==> config.mk <==
export PLATFORM = ihp-sg13g2
export DESIGN_NAME = imul_iterative
export DESIGN_NICKNAME = d
export VERILOG_FILES = /design/src/rtl/imul_iterative.sv
export SDC_FILE = /design/constraint.sdc
export NUM_CORES = 1
export LEC_CHECK = 0
export ABC_AREA = 1
export BUFFER_PORTS_ARGS = -buffer_cell sg13g2_buf_2
export CAP_MARGIN = 5
export CORE_MARGIN = 30
export CORE_UTILIZATION = 45
export DETAILED_ROUTE_END_ITERATION = 16
export PLACE_DENSITY = 0.66
export SETUP_SLACK_MARGIN = 0.2
export SLEW_MARGIN = 40
export SYNTH_ARGS = -nofsm -noshare
export SYNTH_HDL_FRONTEND = slang
export SYNTH_SLANG_ARGS = --single-unit
==> constraint.sdc <==
create_clock -name clk -period 4.3 [get_ports clk]
set_input_delay 0.215 -clock clk [delete_from_list [all_inputs] [get_ports clk]]
set_output_delay 0.215 -clock clk [all_outputs]
set_load 0.01 [all_outputs]
==> src/rtl/imul_iterative.sv <==
// imul_iterative: multi-cycle shift-add integer multiplier (low nbits of product).
// Operands arrive on a val/rdy input stream and the result leaves on a
// val/rdy output stream.
// Only one transaction is in flight at a time.
// Optional feature macro: IMUL_EARLY_EXIT_EN.
// When it is defined, CALC ends as soon as the remaining multiplier bits are all zero.
//
// Handshake: a transfer happens on a rising edge where val && rdy are both 1.
// A producer holds val and data stable until that edge.
// The rdy outputs never depend on the val inputs.
module imul_iterative #(
    parameter int nbits = 32
) (
    input  logic             clk,
    input  logic             rst,
    input  logic             istream_val,
    output logic             istream_rdy,
    input  logic [nbits-1:0] in0,
    input  logic [nbits-1:0] in1,
    output logic             ostream_val,
    input  logic             ostream_rdy,
    output logic [nbits-1:0] out
);

    localparam int CW = (nbits > 2) ? $clog2(nbits) : 1;
    localparam logic [CW-1:0] LAST_CNT = CW'(nbits - 1);

    typedef enum logic [1:0] {
        IDLE = 2'd0,
        CALC = 2'd1,
        DONE = 2'd2
    } state_e;

    state_e           state_q, state_d;
    logic [nbits-1:0] a_q, a_d;
    logic [nbits-1:0] b_q, b_d;
    logic [nbits-1:0] acc_q, acc_d;
    logic [CW-1:0]    cnt_q, cnt_d;
    logic             last_iter;

    // Next-state and datapath: accept in IDLE, one partial product per CALC cycle, hold in DONE
    always_comb begin
        state_d   = state_q;
        a_d       = a_q;
        b_d       = b_q;
        acc_d     = acc_q;
        cnt_d     = cnt_q;
        last_iter = 1'b0;
        case (state_q)
            IDLE: begin
                if (istream_val && istream_rdy) begin
                    a_d     = in0;
                    b_d     = in1;
                    acc_d   = '0;
                    cnt_d   = '0;
                    state_d = CALC;
                end
            end
            CALC: begin
                if (b_q[0]) begin
                    acc_d = acc_q + a_q;
                end
                a_d       = a_q << 1;
                b_d       = b_q >> 1;
                cnt_d     = cnt_q + 1'b1;
                last_iter = (cnt_q == LAST_CNT);
`ifdef IMUL_EARLY_EXIT_EN
                // No multiplier bits left: the remaining iterations would add nothing
                if (b_d == '0) begin
                    last_iter = 1'b1;
                end
`else
`endif
                if (last_iter) begin
                    state_d = DONE;
                end
            end
            DONE: begin
                if (ostream_rdy) begin
                    state_d = IDLE;
                end
            end
            default: begin
                state_d = IDLE;
            end
        endcase
    end

    // State registers; reset aborts any transaction in flight and clears the result
    always_ff @(posedge clk) begin
        if (rst) begin
            state_q <= IDLE;
            a_q     <= '0;
            b_q     <= '0;
            acc_q   <= '0;
            cnt_q   <= '0;
        end else begin
            state_q <= state_d;
            a_q     <= a_d;
            b_q     <= b_d;
            acc_q   <= acc_d;
            cnt_q   <= cnt_d;
        end
    end

    // Outputs come from state and accumulator flops only.
    // rst masks rdy so that no accept can happen during reset.
    assign istream_rdy = (state_q == IDLE) && !rst;
    assign ostream_val = (state_q == DONE);
    assign out         = acc_q;

endmodule

==> results.sh, run 1 <==
export IMPL_slowest_delay_ns=0.22
export IMPL_ys_top_cells_by_area="dfrbpq_1 45%, a21oi_1 13%, nand2_1 9.5%"
export IMPL_stdcell_area_um2=13800
export IMPL_rsz0062_at_grt="false"
export IMPL_antenna_found_initial=0
export IMPL_multi_input_area_um2=5390
export IMPL_p_switching_uw=613
export IMPL_yosysSeqAreaShare=0.451
export IMPL_cts_sinks=103
export IMPL_regToRegStartpoint="a_q[0]"
export IMPL_fin_tns_setup_ns=0
export IMPL_clock_power_share=0.309
export IMPL_drtIter0Drc=207
export IMPL_hold_violations=0
export IMPL_finalPower_uw=2770
export IMPL_wl_per_cell_um=21.0
export IMPL_fmax_ghz=0.368
export IMPL_leakagePower_uw=0.719
export IMPL_p_int_uw=2160
export IMPL_power_density_nw_per_um2=201
export IMPL_finClkSkew_ns=0.00435
export IMPL_dp_slack_ns=1.66
export IMPL_slew_headroom=0.886
export IMPL_hpwlAfterDp_mm=18.5
export IMPL_antenna_cells=0
export IMPL_grt_overflow=0
export IMPL_grt_pass1_wl_mm=35.3
export IMPL_seq_area_um2=5050
export IMPL_combPwrFrac=0.154
export IMPL_ctsResizeCount=0
export IMPL_cts_tree="done"
export IMPL_yosys_area_top_type_share=0.451
export IMPL_synth_common_cells="162 x a21oi_1, 147 x nand2_1, 103 x dfrbpq_1, 93 x o21ai_1, 77 x inv_1"
export IMPL_synthToLayoutAreaGrowth_pct=23.2
export IMPL_cp_start_kind="register"
export IMPL_clock_path_buffers=2
export IMPL_min_path_type="in2reg"
export IMPL_dr_total_vias=5674
export IMPL_initial_core_util=0.459
export IMPL_setup_violations_final=0
export IMPL_routed_wl_mm=22.8
export IMPL_dieHeight_um=218
export IMPL_fillCellCount=1471
export IMPL_fin_nets=1147
export IMPL_path_class="reg2reg"
export IMPL_reg2regPathDepth=32
export IMPL_row_count=41
export IMPL_layout_min_cycle_time_ns=2.72
export IMPL_drive_gt1_frac=0.142
export IMPL_reg2reg_to="out[30]"
export IMPL_synth_warning_count=1
export IMPL_clk_pin_slew_worst_paths_ns=0.03
export IMPL_cts_hold_buffers_added=0
export IMPL_crit_top_cell="nand2_2"
export IMPL_placed_area_um2=13000
export IMPL_first_pass_iters=4
export IMPL_dieArea_um2=47400
export IMPL_synth_seq_cells=103
export IMPL_reg2reg_slack_ns=1.58
export IMPL_synth_top_area_cell="dfrbpq_1"
export IMPL_cts_setup_buffers=0
export IMPL_ios=102
export IMPL_synth_ff_type="dfrbpq_1"
export IMPL_die_width_um=218
export IMPL_cts_made_buffers=17
export IMPL_detail_route_antenna_nets=0
export IMPL_synth_most_common_cell="a21oi_1"
export IMPL_power_switching_share=0.221
export IMPL_netlist_instances=836
export IMPL_vdd_drop_max_uv=8690
export IMPL_portBuffers=101
export IMPL_grt_max_degree=17
export IMPL_synth_distinct_cells=24
export IMPL_fin_ws_ns=1.58
export IMPL_grt_pass1_vias=5737
export IMPL_syn_cell_area_um2=11200
export IMPL_critPathLaunch="a_q[0]"
export IMPL_finalMaxSlewViolations=0
export IMPL_cpMaxStageDelayCell="dfrbpq_1"
export IMPL_crit_end="out[30]"
export IMPL_core_um2=24400
export IMPL_tapCellCount=0
export IMPL_drv_fanout=1
export IMPL_routed_via_density=5.22
export IMPL_place_gp_congestion=0.523
export IMPL_clk_latency_ns=0.30
export IMPL_post_route_period_util=0.633
export IMPL_endpoint_kind="register"
export IMPL_seqPwrFrac=0.537
export IMPL_htreeDepth=4
export IMPL_status="finished, violations left"
export IMPL_syn_avg_cell_area_um2=13.4
export IMPL_cts_root_buffer="buf_8"
export IMPL_cp_max_fo=4
export IMPL_cap_violations=0
export IMPL_arrival_ns=2.90
export IMPL_tightest_slew_ns=0.285
export IMPL_failed_checks="max-fanout violations"
export IMPL_grt_use_total=0.0635
export IMPL_cp_data_required_time_ns=4.48
export IMPL_drc=0
-- worst min path at each step --
stage / end / startpoint / cells past startpoint
floorplan: cnt_q[4] / cnt_q[4] / 2
CTS: b_q[31] / in1[31] / 3
finish: b_q[31] / in1[31] / 3
detailed placement: cnt_q[4] / cnt_q[4] / 2
global placement: cnt_q[4] / cnt_q[4] / 2
global route: b_q[31] / in1[31] / 3
-- cells in the final DEF (no fill, tap or decap) --
cell type,Yosys,layout
buf_16,0,16
and2_1,1,1
nor2_1,49,49
buf_2,1,101
xnor2_1,14,14
a21oi_1,162,162
nand2b_1,22,22
nand2_2,34,34
dfrbpq_1,103,103
nand3b_1,7,7
nor2b_1,42,42
nor3_1,7,7
tiehi,1,103
buf_8,0,1
a221oi_1,1,1
nand3_1,22,22
inv_1,77,86
o21ai_1,93,93
a21oi_2,1,1
nand2b_2,1,1
xor2_1,3,3
a22oi_1,2,2
buf_1,43,66
a21o_1,2,2
nand2_1,147,147
-- layout make-up --
class,instances,area share
tie cells,103,0.0542
repair buffers,167,0.101
inverters,77,0.0304
clock buffers,17,0.0543
clock inverters,9,0.00355
multi-input cells,610,0.390
flip-flops and latches,103,0.366
-- critical path, delay by kind of cell, from the launching register on --
family             cells  cell delay (ns)
AOI/OAI and AO/OA      3             0.37
DFF                    1             0.22
and+or+nand+nor       29             2.03
-- layer usage --
layer	global-route usage	wire length (µm)
Metal3	0.101	9950
Metal5	0	0
Metal2	0.158	12500
Metal4	0.000728	382
-- stage by stage --
stage | util | cells | hold WS (ns)
6_report | 0.565 | 1086 | 0.104
2_1_floorplan | - | 938 | 0.271
4_1_cts | 0.565 | 1086 | 0.0755
3_3_place_gp | 0.532 | 1060 | 0.286
3_5_place_dp | 0.532 | 1060 | 0.293
5_1_grt | 0.565 | 1086 | 0.106
-- power by group through the flow --
stage	clock, µW	sequential [µW]	combinational, µW
final	856	1490	426
after global routing	907	1500	485
after CTS	873	1490	428
after detailed placement	0	1500	425
after global placement	0	1500	422
after floorplan	0	1490	301
-- kinds of logic after synthesis --
group | synth area share
AO/OA/AOI/OAI | 0.213
other | 0.000648
XOR/XNOR | 0.0220
AND/OR/NAND/NOR | 0.246
buffers and inverters | 0.0674
flip-flops | 0.451
-- flip-flops by register name, summed over array words and instances (netlist names) --
signal   count
b_q         32
out         32
a_q         32
state_q      2
cnt_q        5
(Power assumes the default switching activity.)
==> run 2, diff against run 1 <==
Settings changed: ABC_AREA 1 to 0.
Clock period 4.3 ns to 2.8 ns, I/O delays scaled along.
==> results.sh, run 2 <==
export IMPL_status="finished, violations left"
export IMPL_failed_checks="max-fanout violations"
export IMPL_grt_pass1_wl_mm=38.4
export IMPL_drc=0
export IMPL_stdcell_area_um2=14100
export IMPL_synth_comb_area_leader="simple AND/OR/NAND/NOR gates"
export IMPL_crit_top_cell="a221oi_1"
export IMPL_endpoint_kind="register"
export IMPL_synth_compound_area_share=0.163
export IMPL_synthMuxAreaShare=0.00155
export IMPL_clock_path_buffers=2
export IMPL_arrival_ns=2.54
export IMPL_grt_use_total=0.0674
export IMPL_cp_max_fo=6
export IMPL_clk_latency_ns=0.30
export IMPL_crit_chain="a22oi_1 > o21ai_1 > nand3_1 > a221oi_1 > a221oi_1 > buf_4 > or2_1 > a221oi_1 > a221oi_1 > nor2_2 > a21oi_2 > o21ai_1 > xnor2_1 > mux2_1 > a21oi_2"
export IMPL_leakagePower_uw=0.770
export IMPL_synth_top_area_cell="dfrbpq_1"
export IMPL_yosys_area_top_type_share=0.431
export IMPL_critPathTopFamily="compound AO/OA/AOI/OAI gates"
export IMPL_routed_wl_mm=24.5
export IMPL_cts_sinks=103
export IMPL_portBuffers=101
export IMPL_finClkSkew_ns=0.00338
export IMPL_fmax_ghz=0.423
export IMPL_drtIter0Drc=254
export IMPL_seqPwrFrac=0.562
export IMPL_dieHeight_um=221
export IMPL_ys_top_cells_by_area="dfrbpq_1 43%, nand2_1 9.7%, nor2_1 8.4%"
export IMPL_vdd_drop_max_uv=4400
export IMPL_yosysSeqAreaShare=0.431
export IMPL_fin_ws_ns=0.434
export IMPL_row_count=42
export IMPL_post_route_period_util=0.845
export IMPL_cp_num_cells=15
export IMPL_netlist_instances=867
export IMPL_fin_nets=1151
export IMPL_synth_warning_count=1
export IMPL_layout_common_cells="156 x nand2_1, 135 x nor2_1, 105 x o21ai_1, 105 x buf_2"
export IMPL_drive_gt1_frac=0.116
export IMPL_hpwlAfterDp_mm=19.4
export IMPL_synth_distinct_cells=29
export IMPL_fin_tns_setup_ns=0
export IMPL_clk_pin_slew_worst_paths_ns=0.03
export IMPL_htreeDepth=4
export IMPL_power_density_nw_per_um2=274
export IMPL_detail_route_antenna_nets=0
export IMPL_dp_slack_ns=0.400
export IMPL_dr_total_vias=6027
export IMPL_synthXorXnorAreaFrac=0.0484
export IMPL_dieArea_um2=49000
export IMPL_cts_tree="done"
export IMPL_initial_core_util=0.459
export IMPL_synth_most_common_cell="nand2_1"
export IMPL_tightest_slew_ns=0.626
export IMPL_routed_via_density=5.53
export IMPL_synthToLayoutAreaGrowth_pct=20.7
export IMPL_finalMaxSlewViolations=0
export IMPL_die_width_um=221
export IMPL_path_class="reg2reg"
export IMPL_synth_common_cells="156 x nand2_1, 135 x nor2_1, 105 x o21ai_1, 103 x dfrbpq_1, 78 x buf_1"
export IMPL_finalPower_uw=3880
export IMPL_fillCellCount=1496
export IMPL_synth_ff_type="dfrbpq_1"
export IMPL_whs_path_depth=3
export IMPL_placed_area_um2=13300
export IMPL_synth_simple_area_share=0.299
export IMPL_grt_pass1_vias=6117
export IMPL_synth_seq_cells=103
export IMPL_hold_violations=0
export IMPL_min_path_type="in2reg"
export IMPL_grt_overflow=0
export IMPL_first_pass_iters=4
export IMPL_cp_start_kind="register"
export IMPL_place_gp_congestion=0.527
export IMPL_core_um2=25500
export IMPL_syn_avg_cell_area_um2=13.5
export IMPL_p_int_uw=3130
export IMPL_cap_violations=0
export IMPL_antenna_cells=0
export IMPL_p_switching_uw=747
export IMPL_wl_per_cell_um=22.4
export IMPL_cpMaxStageDelayCell="dfrbpq_1"
export IMPL_cts_root_buffer="buf_8"
export IMPL_slew_headroom=0.750
export IMPL_setup_violations_final=0
export IMPL_power_switching_share=0.193
export IMPL_syn_cell_area_um2=11700
export IMPL_tapCellCount=0
export IMPL_path_buf_inv=1
export IMPL_final_common_cell="nand2_1"
export IMPL_cp_data_required_time_ns=2.98
export IMPL_combPwrFrac=0.099
export IMPL_drv_fanout=1
export IMPL_rsz0062_at_grt="true"
export IMPL_antenna_found_initial=0
export IMPL_layout_min_cycle_time_ns=2.37
export IMPL_reg2regPathDepth=15
export IMPL_slowest_delay_ns=0.23
export IMPL_cts_made_buffers=17
export IMPL_grt_max_degree=17
export IMPL_clock_power_share=0.339
export IMPL_ios=102
run 2: cell types whose count changed after synthesis, moves of 35 or more:
cell | before | now
a21oi_1 | 162 | 44
buf_1 | 43 | 78
inv_1 | 77 | 15
nand3_1 | 22 | 75
nor2_1 | 49 | 135
nor2b_1 | 42 | 2
run 2: worst paths after layout:
path         slack [ns]       to     from
max                0.43  out[31]   a_q[0]
min                0.03  b_q[31]  in1[31]
max reg2reg        0.43  out[31]   a_q[0]
min reg2reg        0.30  b_q[31]  b_q[31]
run 2: power by group through the flow:
stage / clock (µW) / sequential, µW / combinational [µW]
6_report: 1310 / 2180 / 384
3_5_place_dp: 0 / 2200 / 382
3_3_place_gp: 0 / 2200 / 376
5_1_grt: 1400 / 2190 / 438
4_1_cts: 1340 / 2180 / 384
2_1_floorplan: 0 / 2160 / 297
run 2: final cells by class:
class	count	area [µm²]	share of cell area
Multi-Input combinational cell	668	5990	0.424
Sequential cell	103	5050	0.357
Timing Repair Buffer	175	1470	0.104
Clock buffer	17	749	0.0530
Tie cell	103	748	0.0529
Inverter	15	81.6	0.00578
Clock inverter	9	49.0	0.00347
run 2: cell families (layout without fill, tap and decap cells):
logic type / after synthesis / count (layout)
AND/OR/NAND/NOR: 434 / 434
AO/OA/AOI/OAI: 194 / 194
flip-flops: 103 / 103
buffers and inverters: 95 / 216
XOR/XNOR: 39 / 39
other: 1 / 103
multiplexers: 1 / 1
run 2: what timing repair did:
action	4_1_cts	5_1_grt
setup buffers	0	1
setup endpoints to repair	0	2
gates resized for setup	0	1
hold buffers	0	0
run 2: per-stage QoR:
stage | utilization | std cells | hold slack, ns
after floorplan | - | 969 | 0.268
after global placement | 0.522 | 1063 | 0.296
after detailed placement | 0.522 | 1063 | 0.298
after CTS | 0.553 | 1089 | 0.0152
after global routing | 0.554 | 1090 | 0.0175
final | 0.554 | 1090 | 0.0339
run 2: worst register-to-register path, stage by stage, from the launching register on:
cell      delay [ns]
dfrbpq_1        0.23
a22oi_1         0.11
o21ai_1         0.17
nand3_1         0.15
a221oi_1        0.22
a221oi_1        0.12
buf_4           0.11
or2_1           0.10
a221oi_1        0.16
a221oi_1        0.14
nor2_2          0.13
a21oi_2         0.10
o21ai_1         0.13
xnor2_1         0.12
mux2_1          0.19
a21oi_2         0.05
run 2: layer usage:
metal	vias to the layer above	GRT usage	wire length (µm)
Metal5	-	0	0
Metal4	0	0	447
Metal3	73	0.111	11000
Metal2	2619	0.164	13000
Metal1	3335	-	-
